File: config.mk
export PLATFORM = asap7
export DESIGN_NAME = sar_adc_ctrl_flat
export DESIGN_NICKNAME = d
export VERILOG_FILES = /design/src/rtl/sar_adc_ctrl_if.sv /design/src/rtl/sar_adc_ctrl.sv /design/src/flat_wrapper.sv
export SDC_FILE = /design/constraint.sdc
export NUM_CORES = 1
export LEC_CHECK = 0
export BUFFER_PORTS_ARGS = -buffer_cell BUFx2_ASAP7_75t_R
export CAP_MARGIN = 20
export CORE_MARGIN = 1
export CORE_UTILIZATION = 50
export CORNER = WC
export DETAILED_ROUTE_END_ITERATION = 8
export GPL_ROUTABILITY_DRIVEN = 0
export PLACE_DENSITY = 0.79
export SYNTH_ARGS = -nofsm -noshare
export SYNTH_HDL_FRONTEND = slang
export SYNTH_SLANG_ARGS = --single-unit
File: constraint.sdc
# times in ps, capacitances in fF
create_clock -name clk -period 510 [get_ports clk]
set_input_delay 102 -clock clk [delete_from_list [all_inputs] [get_ports clk]]
set_output_delay 102 -clock clk [all_outputs]
set_load 2 [all_outputs]
File: src/rtl/sar_adc_ctrl_if.sv
// Board-side bundle of the SAR ADC sequencer: trigger/mode controls,
// comparator input, DAC drive and the conversion result toward consumers.
interface sar_adc_ctrl_if #(
  parameter int unsigned WIDTH = 8
);
  logic             start;
  logic             continuous;
  logic             cmp_in;
  logic [WIDTH-1:0] dac_code;
  logic             busy;
  logic             done;
  logic [WIDTH-1:0] result;
  logic             overrun;

  // Board / consumer side
  modport master (
    output start,
    output continuous,
    output cmp_in,
    input  dac_code,
    input  busy,
    input  done,
    input  result,
    input  overrun
  );

  // Sequencer side
  modport slave (
    input  start,
    input  continuous,
    input  cmp_in,
    output dac_code,
    output busy,
    output done,
    output result,
    output overrun
  );
endinterface

File: src/rtl/sar_adc_ctrl.sv
// Successive-approximation sequencer for an R-2R DAC plus external comparator.
// Binary-searches the DAC code one bit per step, waiting SETTLE_CYCLES before
// each comparator decision; single-shot or periodic triggering.
// Optional feature macro: AVG4_EN -- each trigger runs four back-to-back
// conversions and reports their truncated mean.
module sar_adc_ctrl #(
  parameter int unsigned WIDTH         = 8,
  parameter int unsigned SETTLE_CYCLES = 100,
  parameter int unsigned SAMPLE_PERIOD = 100000
) (
  input  logic          clk,
  input  logic          reset,
  sar_adc_ctrl_if.slave bus
);

  localparam int unsigned IDX_W = $clog2(WIDTH);
  localparam int unsigned SET_W = $clog2(SETTLE_CYCLES);
  localparam int unsigned PER_W = $clog2(SAMPLE_PERIOD);

  localparam logic [IDX_W-1:0] IDX_MSB    = IDX_W'(WIDTH - 1);
  localparam logic [SET_W-1:0] SET_RELOAD = SET_W'(SETTLE_CYCLES - 1);
  localparam logic [PER_W-1:0] PER_RELOAD = PER_W'(SAMPLE_PERIOD - 1);
  localparam logic [WIDTH-1:0] CODE_MSB   = {1'b1, {(WIDTH-1){1'b0}}};

  // Parameter sanity checks at elaboration
  if (WIDTH < 2) begin : g_width_chk
    $error("sar_adc_ctrl: WIDTH must be >= 2");
  end
  if (SETTLE_CYCLES < 3) begin : g_settle_chk
    $error("sar_adc_ctrl: SETTLE_CYCLES must be >= 3");
  end
  if (SAMPLE_PERIOD < 2) begin : g_period_chk
    $error("sar_adc_ctrl: SAMPLE_PERIOD must be >= 2");
  end

  typedef enum logic [1:0] {
    ST_IDLE,
    ST_SETTLE,
    ST_DECIDE,
    ST_DONE
  } state_t;

  state_t           state_q;
  logic [IDX_W-1:0] idx_q;
  logic [SET_W-1:0] set_cnt_q;
  logic [PER_W-1:0] per_cnt_q;
  logic [1:0]       cmp_sync_q;
  logic             pending_q;
  logic [WIDTH-1:0] dac_q;
  logic [WIDTH-1:0] result_q;
  logic             busy_q;
  logic             done_q;
  logic             overrun_q;

  logic             tick_c;
  logic             trigger_c;
  logic [WIDTH-1:0] bit_c;
  logic [WIDTH-1:0] code_dec_c;

`ifdef AVG4_EN
  localparam int unsigned ACC_W = WIDTH + 2;
  logic [ACC_W-1:0] acc_q;
  logic [1:0]       conv_q;
  logic [ACC_W-1:0] sum_c;
`endif

  // Period tick, trigger qualification and the bit decision of the current step
  assign tick_c     = bus.continuous && (per_cnt_q == '0);
  assign trigger_c  = (state_q == ST_IDLE) && (bus.start || pending_q);
  assign bit_c      = WIDTH'(1) << idx_q;
  assign code_dec_c = cmp_sync_q[1] ? dac_q : (dac_q & ~bit_c);

`ifdef AVG4_EN
  assign sum_c = acc_q + ACC_W'(code_dec_c);
`endif

  // Two-flop synchroniser for the asynchronous comparator output
  always_ff @(posedge clk) begin
    if (reset) begin
      cmp_sync_q <= 2'b00;
    end else begin
      cmp_sync_q <= {cmp_sync_q[0], bus.cmp_in};
    end
  end

  // Free-running period counter, parked at its reload value outside continuous mode
  always_ff @(posedge clk) begin
    if (reset) begin
      per_cnt_q <= PER_RELOAD;
    end else if (!bus.continuous || (per_cnt_q == '0)) begin
      per_cnt_q <= PER_RELOAD;
    end else begin
      per_cnt_q <= per_cnt_q - PER_W'(1);
    end
  end

  // Pending trigger and sticky overrun: a tick that finds an unconsumed trigger is lost
  always_ff @(posedge clk) begin
    if (reset) begin
      pending_q <= 1'b0;
      overrun_q <= 1'b0;
    end else begin
      if (!bus.continuous) begin
        pending_q <= 1'b0;
      end else if (tick_c) begin
        pending_q <= 1'b1;
      end else if (trigger_c) begin
        pending_q <= 1'b0;
      end
      if (tick_c && pending_q && !trigger_c) begin
        overrun_q <= 1'b1;
      end
    end
  end

  // Conversion sequencer with registered outputs
  always_ff @(posedge clk) begin
    if (reset) begin
      state_q   <= ST_IDLE;
      idx_q     <= '0;
      set_cnt_q <= '0;
      dac_q     <= '0;
      result_q  <= '0;
      busy_q    <= 1'b0;
      done_q    <= 1'b0;
`ifdef AVG4_EN
      acc_q     <= '0;
      conv_q    <= 2'd0;
`endif
    end else begin
      done_q <= 1'b0;
      case (state_q)
        ST_IDLE: begin
          if (trigger_c) begin
            idx_q     <= IDX_MSB;
            dac_q     <= CODE_MSB;
            set_cnt_q <= SET_RELOAD;
            busy_q    <= 1'b1;
            state_q   <= ST_SETTLE;
`ifdef AVG4_EN
            acc_q     <= '0;
            conv_q    <= 2'd0;
`endif
          end
        end

        ST_SETTLE: begin
          if (set_cnt_q == '0) begin
            state_q <= ST_DECIDE;
          end else begin
            set_cnt_q <= set_cnt_q - SET_W'(1);
          end
        end

        ST_DECIDE: begin
          if (idx_q == '0) begin
            dac_q   <= code_dec_c;
            state_q <= ST_DONE;
`ifdef AVG4_EN
            if (conv_q == 2'd3) begin
              result_q <= sum_c[ACC_W-1:2];
              done_q   <= 1'b1;
            end else begin
              acc_q <= sum_c;
            end
`else
            result_q <= code_dec_c;
            done_q   <= 1'b1;
`endif
          end else begin
            // Keep/clear the current bit and trial-set the next lower one
            dac_q     <= code_dec_c | (bit_c >> 1);
            idx_q     <= idx_q - IDX_W'(1);
            set_cnt_q <= SET_RELOAD;
            state_q   <= ST_SETTLE;
          end
        end

        ST_DONE: begin
`ifdef AVG4_EN
          if (conv_q != 2'd3) begin
            // Restart the next of the four conversions without an IDLE gap
            conv_q    <= conv_q + 2'd1;
            idx_q     <= IDX_MSB;
            dac_q     <= CODE_MSB;
            set_cnt_q <= SET_RELOAD;
            state_q   <= ST_SETTLE;
          end else begin
            busy_q  <= 1'b0;
            state_q <= ST_IDLE;
          end
`else
          busy_q  <= 1'b0;
          state_q <= ST_IDLE;
`endif
        end

        default: begin
          state_q <= ST_IDLE;
        end
      endcase
    end
  end

  assign bus.dac_code = dac_q;
  assign bus.busy     = busy_q;
  assign bus.done     = done_q;
  assign bus.result   = result_q;
  assign bus.overrun  = overrun_q;

endmodule

File: src/flat_wrapper.sv
// flat-port wrapper written by rule: the top's interface ports become plain ports
module sar_adc_ctrl_flat 
#(
  parameter int unsigned WIDTH         = 8,
  parameter int unsigned SETTLE_CYCLES = 100,
  parameter int unsigned SAMPLE_PERIOD = 100000
)
  (clk, reset, bus_start, bus_continuous, bus_cmp_in, bus_dac_code, bus_busy, bus_done, bus_result, bus_overrun);
  sar_adc_ctrl_if #(.WIDTH(WIDTH)) bus_i ();
  input  logic clk;
  input  logic reset;
  input wire logic [$bits(bus_i.start)-1:0] bus_start;
  input wire logic [$bits(bus_i.continuous)-1:0] bus_continuous;
  input wire logic [$bits(bus_i.cmp_in)-1:0] bus_cmp_in;
  output wire logic [$bits(bus_i.dac_code)-1:0] bus_dac_code;
  output wire logic [$bits(bus_i.busy)-1:0] bus_busy;
  output wire logic [$bits(bus_i.done)-1:0] bus_done;
  output wire logic [$bits(bus_i.result)-1:0] bus_result;
  output wire logic [$bits(bus_i.overrun)-1:0] bus_overrun;
  assign bus_i.start = bus_start;
  assign bus_i.continuous = bus_continuous;
  assign bus_i.cmp_in = bus_cmp_in;
  assign bus_dac_code = bus_i.dac_code;
  assign bus_busy = bus_i.busy;
  assign bus_done = bus_i.done;
  assign bus_result = bus_i.result;
  assign bus_overrun = bus_i.overrun;
  sar_adc_ctrl #(.WIDTH(WIDTH), .SETTLE_CYCLES(SETTLE_CYCLES), .SAMPLE_PERIOD(SAMPLE_PERIOD)) u_core (.clk(clk), .reset(reset), .bus(bus_i));
endmodule
==> results of run 1 <==
## placed cells by master (no fill, tap or decap), drive strengths merged, types with 3 or more instances in the layout
master,netlist,routed
BUF,14,37
AND3,12,12
INV,30,30
NAND2,17,17
AOI21,10,10
OA211,7,7
XNOR2,7,7
OA21,20,20
AND4,7,7
NOR2,18,18
AND2,14,14
XOR2,3,3
AO21,12,12
OR3,13,13
OR2,6,6
OR4,3,3
AND5,5,5
DFFHQN,51,51
AO32,6,6
## metal layers
layer | vias up | wire length, um | track usage (%)
M1 | 957 | - | -
M2 | 1216 | 228 | 14.5
M3 | 112 | 261 | 12.3
M4 | 11 | 48 | 2.07
M5 | 0 | 10 | 1.81
M6 | 0 | 0 | 0
M7 | - | 0 | 0
## stage by stage
| step | hold WS (ps) | power, mW | instance area (um2) |
|---|---|---|---|
| global placement | 75.7 | 0.144 | 38.2 |
| global route | 30.1 | 0.191 | 38.9 |
| detailed placement | 77.2 | 0.144 | 38.2 |
| finish | 37.2 | 0.185 | 38.9 |
| floorplan | 71.7 | 0.141 | 35.5 |
| CTS | 35.2 | 0.186 | 38.9 |
## worst register-to-register path, stage delays in order (launching register included)
cell      delay, ps
DFFHQNx1        115
AND5x2           70
AND4x2           70
AND3x1           89
NOR2x2           57
NAND2x2          29
## area by class of cell
class	count	area (um2)	share of cell area [%]
repair buffers	29	2.11	5.43
well taps	60	1.75	4.49
clock buffers	8	0.714	1.84
inverters	30	1.31	3.37
multi-input cells	172	18.2	46.7
flip-flops and latches	51	14.9	38.2
## worst min path at each step
stage / cells after the start / to
global route: 2 / u_core.cmp_sync_q[0]$_SDFF_PP0_
finish: 2 / u_core.cmp_sync_q[0]$_SDFF_PP0_
floorplan: 1 / u_core.cmp_sync_q[1]$_SDFF_PP0_
global placement: 1 / u_core.cmp_sync_q[1]$_SDFF_PP0_
CTS: 2 / u_core.cmp_sync_q[0]$_SDFF_PP0_
detailed placement: 1 / u_core.cmp_sync_q[1]$_SDFF_PP0_
## logic make-up after synthesis
family,Yosys count
and+or+nand+nor,99
DFF,51
xor gates and xnor gates,10
AOI/OAI and AO/OA,63
buffers and inverters,44
## power breakdown
group	leakage, nW	switching [mW]	internal, mW	total (mW)
Clock	10.8	0.0275	0.0173	0.0448
Sequential	141	0.00461	0.0995	0.104
Combinational	328	0.0199	0.0160	0.0363
## registers in the layout (all words and copies together) (netlist names)
signal               flops
u_core.bus.busy          1
u_core.bus.dac_code      8
u_core.bus.done          1
u_core.bus.overrun       1
u_core.bus.result        8
u_core.cmp_sync_q        2
u_core.idx_q             3
u_core.pending_q         1
u_core.per_cnt_q        17
u_core.set_cnt_q         7
u_core.state_q           2
==> results.yml, run 1 <==
place:
  post-dp-hpwl_um: 405
  port_buffers: 23
  dp.cells: 342
  place_ws_ps: 72.4
floorplanning:
  io_pins: 24
  rows: 30
  die_area_um2: 109
  die_w_um: 10.4
  coreArea_um2: 67.8
  die_h_um: 10.4
  start_util_pct: 52.4
power_and_ir_drop:
  leakagePower_nw: 480
  peakVddDrop_uv: 1500
  power.density_nw_per_um2: 4760
clock_tree:
  cts.clk_slew.worst_paths_ps: 63
  root_buffer: "BUFx2"
  cts.sinks: 51
  clockBufferDepth: 2
  numCtsBuffers: 5
  cts.repair.resized: 0
  clk_latency_ps: 86
  postCtsSetupBuffers: 0
  htree_num_levels: 2
  cts_hold_buffers: 0
  cts_tree: "built"
worst_setup_path:
  crit_buf_inv: 0
  cpMaxStageDelayCell: "DFFHQNx1"
  worst_setup_path_end_kind: "flip-flop"
  r2r-end: "u_core.per_cnt_q[10]$_SDFF_PP1_"
  worstRegToRegCells: 5
  crit_path_start_kind: "flip-flop"
  required_ps: 574
  crit_family: "simple AND/OR/NAND/NOR gates"
  path_cells: "AND5x2, AND4x2, AND3x1, NOR2x2, NAND2x2"
  max_stage_delay_ps: 115
  startpoint: "u_core.per_cnt_q[0]$_SDFF_PP1_"
  crit-reg2reg-launch: "u_core.per_cnt_q[0]$_SDFF_PP1_"
  path_class: "reg2reg"
  crit_path_end: "u_core.per_cnt_q[10]$_SDFF_PP1_"
  critPathMaxFanout: 10
  r2r_slack_ps: 62
  cp_data_arrival_time_ps: 512
  worst-path-stages: 5
grt:
  track_usage_pct: 6.31
  grt_overflow_total: 0
  grt_max_degree: 21
  grt_pass1_wl_um: 901
  grt_pass1_vias: 2034
logic_synthesis:
  synth.most_common_cell: "DFFHQNx1"
  syn_area_per_cell_um2: 0.133
  postSynth.asyncResetShare_pct: 0
  syn_area_um2: 35.5
  synth_simple_gate_area_share_pct: 26.8
  ys_ff_latch: 51
  yosys.area.top_type: "DFFHQNx1"
  syn_nets: 272
  synth_top_cell_area_share_pct: 41.9
  ys_warn_count: 1
  synthAdderAreaFrac_pct: 0
  ys.flop_type: "DFFHQNx1"
  synth_comb_area_leader: "simple AND/OR/NAND/NOR gates"
  synthTopCellsByArea: "DFFHQNx1 42%, OA21x2 5.7%, NOR2x1 4.2%"
  synth-compound-area-share_pct: 19.7
  synth-xor-area-share_pct: 4.55
  yosysUniqueCellTypes: 34
  yosysSeqAreaShare_pct: 41.9
  synth_cells: 267
  synth_common_cells: "51 x DFFHQNx1, 30 x INVx1, 20 x OA21x2"
sta:
  finalCriticalPeriod_ps: 448
  grt_setup_unrepaired: "no"
  setup_slack_ps: 62.2
  tns_ps: 0
  fmax_ghz: 2.23
  slew_violations: 0
  finClkSkew_ps: 9.77
  period_share_pct: 87.8
  tightest_slew_ps: 181
  finalHoldViolations: 0
  finalSetupViolCount: 0
  relSlewSlack_pct: 43.3
layout:
  final_cells: 350
  nFillCells: 371
  diodes: 0
  nets: 294
  fin_util_pct: 57.4
  synthToLayoutAreaGrowth_pct: 9.56
  drive_gt1_share_pct: 34.1
drt:
  initialDrtViolationCount: 30
  vias: 2296
  post-route-drc-count: 0
  ant_nets: 0
  dr.pass1.iters: 2
  avgRoutedWirePerCell_um: 1.57
  vias_per_cell: 6.56
  wirelength_um: 548
run_status:
  status: "complete, no violations"
worst_hold_path:
  min-delay-start: "bus_cmp_in"
  hp-class: "in2reg"
job:
  maxCapViolations: 0
No activity file was read; power rests on OpenSTA's default activity.
==> run 2, diff against run 1 <==
Settings changed: CELL_PAD_IN_SITES_DETAIL_PLACEMENT set to 2, CELL_PAD_IN_SITES_GLOBAL_PLACEMENT set to 2, CORE_UTILIZATION 50 to 39, PLACE_DENSITY 0.79 to 0.88.
==> results.yml, run 2 (synthesis gave the netlist of run 1 again) <==
sta:
  tns_ps: 0
  grt_setup_unrepaired: "no"
  slew_violations: 0
  period_share_pct: 89.6
  finalCriticalPeriod_ps: 457
  relSlewSlack_pct: 44.0
  setup_slack_ps: 53.3
  finalHoldViolations: 0
  tightest_slew_ps: 179
  finalSetupViolCount: 0
  finClkSkew_ps: 10.5
  whs_ps: 29.9
  fmax_ghz: 2.19
grt:
  track_usage_pct: 6.19
  grt_max_degree: 21
  grt_pass1_vias: 2339
  grt_overflow_total: 0
  grt_pass1_wl_um: 1090
layout:
  final_cells: 361
  drive_gt1_share_pct: 34.4
  top_register: "u_core.per_cnt_q"
  diodes: 0
  final_common_cell: "DFFHQNx1"
  largest_register_ff_count: 17
  synthToLayoutAreaGrowth_pct: 10.7
  nets: 295
  final_cell_mix: "51 x DFFHQNx1, 35 x BUFx2, 30 x INVx1"
power_and_ir_drop:
  p_sw_share_pct: 28.7
  peakVddDrop_uv: 1220
  p_seq_share_pct: 55.4
  p_clk_share_pct: 24.9
  switchingPower_uw: 54.0
  power.density_nw_per_um2: 4780
  leakagePower_nw: 482
  cellInternalPower_uw: 134
  power_frac_comb_pct: 19.7
floorplanning:
  io_pins: 24
  die_w_um: 11.5
  die_h_um: 11.5
  coreArea_um2: 89.8
  start_util_pct: 39.6
  rows: 35
  die_area_um2: 133
worst_setup_path:
  required_ps: 575
  crit_path_start_kind: "flip-flop"
  path_class: "reg2reg"
  r2r_slack_ps: 53
  worst_setup_path_end_kind: "flip-flop"
  cp_data_arrival_time_ps: 522
  critPathMaxFanout: 10
place:
  post-dp-hpwl_um: 486
  port_buffers: 23
  dp.cells: 353
  place_ws_ps: 62.9
clock_tree:
  cts_tree: "built"
  cts_hold_buffers: 0
  cts.clk_slew.worst_paths_ps: 72
  root_buffer: "BUFx2"
  clockBufferDepth: 2
  clk_latency_ps: 87
  cts.sinks: 51
  postCtsSetupBuffers: 0
  htree_num_levels: 2
  numCtsBuffers: 5
  cts.repair.resized: 0
drt:
  vias_per_cell: 6.42
  post-route-drc-count: 0
  avgRoutedWirePerCell_um: 1.79
  vias: 2318
  ant_nets: 0
  wirelength_um: 645
  dr.pass1.iters: 4
  initialDrtViolationCount: 61
job:
  maxCapViolations: 0
run_status:
  status: "complete, no violations"
worst_hold_path:
  hp-class: "in2reg"
-- run 2: changes by cell type in the layout (fill, tap and decap cells not counted) --
cell    previous run  this run
INVx3              0         1
BUFx2             36        35
BUFx4f             0         1
-- run 2: through the flow --
step | instance area, um2 | utilization (%) | total power [mW]
after floorplan | 35.5 | - | 0.141
after global placement | 38.6 | 43.0 | 0.145
after detailed placement | 38.6 | 43.0 | 0.145
after CTS | 39.3 | 43.8 | 0.190
after global routing | 39.3 | 43.8 | 0.194
final | 39.3 | 43.8 | 0.188
-- run 2: power groups by stage --
| stage | sequential (mW) | clock, mW | combinational [mW] |
|---|---|---|---|
| floorplan | 0.108 | 0 | 0.0329 |
| global placement | 0.108 | 0 | 0.0368 |
| detailed placement | 0.108 | 0 | 0.0371 |
| CTS | 0.104 | 0.0482 | 0.0371 |
| global route | 0.105 | 0.0504 | 0.0392 |
| finish | 0.104 | 0.0469 | 0.0370 |
-- run 2: cell type report --
class | instances | area (um2)
tap | 70 | 2.04
clock inverter | 1 | 0.0729
clock buffer | 7 | 0.685
sequential | 51 | 14.9
multi-input combinational | 172 | 18.2
inverter | 30 | 1.31
fill | 573 | 50.5
timing repair buffer | 30 | 2.19
-- run 2: final timing paths --
| check | to | start | cells past startpoint |
|---|---|---|---|
| setup / recovery | u_core.per_cnt_q[10]$_SDFF_PP1_ | u_core.per_cnt_q[0]$_SDFF_PP1_ | 5 |
| hold reg to reg | u_core.cmp_sync_q[1]$_SDFF_PP0_ | u_core.cmp_sync_q[0]$_SDFF_PP0_ | 1 |
| setup reg to reg | u_core.per_cnt_q[10]$_SDFF_PP1_ | u_core.per_cnt_q[0]$_SDFF_PP1_ | 5 |
| hold / removal | u_core.cmp_sync_q[0]$_SDFF_PP0_ | bus_cmp_in | 2 |
-- run 2: per-layer routing --
metal  track usage, %  wire length, um  vias up  share of wire (%)
M7                  0                0        -                  0
M6                  0                0        0                  0
M5               1.45               12        0                1.9
M4               1.93               33       14                5.1
M3               12.7              325       60                 50
M2               13.9              274     1286                 42
M1                  -                -      958                  -
-- run 2: worst max-delay path, cell delays in order, from the launching register on --
cell,delay [ps]
DFFHQNx1,117
AND5x2,71
AND4x2,70
AND3x1,91
NOR2x2,57
NAND2x2,28
==> run 3, diff against run 2 <==
Settings changed: SLEW_MARGIN set to 20.
Clock period 510 ps to 430 ps, I/O delays scaled along.
==> results.yml, run 3 (synthesis gave the netlist of run 1 again) <==
run_status:
  status: "complete, no violations"
floorplanning:
  die_area_um2: 133
  io_pins: 24
  die_h_um: 11.5
  rows: 35
  coreArea_um2: 89.8
  die_w_um: 11.5
  start_util_pct: 39.6
place:
  post-dp-hpwl_um: 527
  dp.cells: 364
  port_buffers: 23
clock_tree:
  numCtsBuffers: 5
  cts_tree: "built"
  clockBufferDepth: 2
  htree_num_levels: 2
  postCtsSetupBuffers: 0
  root_buffer: "BUFx2"
  cts.sinks: 51
  cts.repair.resized: 0
  clk_latency_ps: 87
  cts_hold_buffers: 0
  cts.clk_slew.worst_paths_ps: 67
sta:
  whs_ps: 16.3
  tightest_slew_ps: 143
  relSlewSlack_pct: 55.4
  grt_setup_unrepaired: "no"
  period_share_pct: 96.8
  finClkSkew_ps: 9.47
  fmax_ghz: 2.40
  finalHoldViolations: 0
  tns_ps: 0
  slew_violations: 0
  finalCriticalPeriod_ps: 416
  finalSetupViolCount: 0
drt:
  avgRoutedWirePerCell_um: 1.83
  initialDrtViolationCount: 50
  post-route-drc-count: 0
  ant_nets: 0
  dr.pass1.iters: 4
  vias: 2386
  vias_per_cell: 6.43
  wirelength_um: 678
layout:
  largest_register_ff_count: 17
  final_common_cell: "DFFHQNx1"
  final_cell_mix: "51 x DFFHQNx1, 46 x BUFx2, 30 x INVx1"
  drive_gt1_share_pct: 36.5
  nets: 306
  diodes: 0
  final_cells: 371
  synthToLayoutAreaGrowth_pct: 12.8
  top_register: "u_core.per_cnt_q"
power_and_ir_drop:
  leakagePower_nw: 497
  power.density_nw_per_um2: 5590
  peakVddDrop_uv: 1450
  total_power_uw: 224
worst_setup_path:
  worst_setup_path_end_kind: "flip-flop"
  cp_data_arrival_time_ps: 491
  path_class: "reg2reg"
  crit_path_start_kind: "flip-flop"
  cpMaxStageDelayCell: "DFFHQNx1"
  max_stage_delay_ps: 105
  critPathMaxFanout: 7
  path_cells: "AND5x2, AND4x2, AND3x1, BUFx2, OR3x1"
  required_ps: 504
worst_hold_path:
  hp-class: "in2reg"
job:
  maxCapViolations: 0
grt:
  grt_pass1_vias: 2491
  track_usage_pct: 6.45
  grt_overflow_total: 0
  grt_pass1_wl_um: 1140
  grt_max_degree: 17
[run 3: path summary, 6_finish.rpt]
| check | from | end | slack (ps) | depth (start not counted) |
|---|---|---|---|---|
| worst max register to register | u_core.per_cnt_q[2]$_SDFF_PP1_ | u_core.per_cnt_q[0]$_SDFF_PP1_ | 14 | 5 |
| worst min-delay path | bus_cmp_in | u_core.cmp_sync_q[0]$_SDFF_PP0_ | 16 | 2 |
| worst min register to register | u_core.cmp_sync_q[0]$_SDFF_PP0_ | u_core.cmp_sync_q[1]$_SDFF_PP0_ | 71 | 1 |
| worst max-delay path | u_core.per_cnt_q[2]$_SDFF_PP1_ | u_core.per_cnt_q[0]$_SDFF_PP1_ | 14 | 5 |
[run 3: area by class of cell]
cell class,instances,area [um2]
fillers,565,49.7
multi-input cells,172,18.2
flip-flops and latches,51,14.9
repair buffers,41,2.99
well taps,70,2.04
inverters,30,1.31
clock buffers,7,0.685
[run 3: power by group]
part	internal, mW	leakage (nW)	switching, mW
clock	0.0203	10.8	0.0335
sequential	0.118	141	0.00457
combinational	0.0210	345	0.0259
total	0.159	497	0.0640
[run 3: metal layers]
layer / wire length (um) / GRT usage (%) / vias up
M1: - / - / 979
M2: 263 / 13.1 / 1313
M3: 360 / 14.4 / 81
M4: 43 / 2.20 / 13
M5: 10 / 1.39 / 0
M6: 0 / 0 / 0
M7: 0 / 0 / -
[run 3: stage by stage]
stage               util [%]  instance area [um2]  worst slack [ps]
detailed placement      43.8                 39.4              20.2
CTS                     44.6                 40.1              14.6
global placement        43.8                 39.4              28.6
finish                  44.6                 40.1              13.7
global route            44.6                 40.1              1.46
floorplan                  -                 35.5              36.2
[run 3: critical path, delay by kind of cell (launching register included)]
kind | cells | cell delay, ps
buf+inv | 1 | 54
flops | 1 | 105
simple gates | 4 | 243
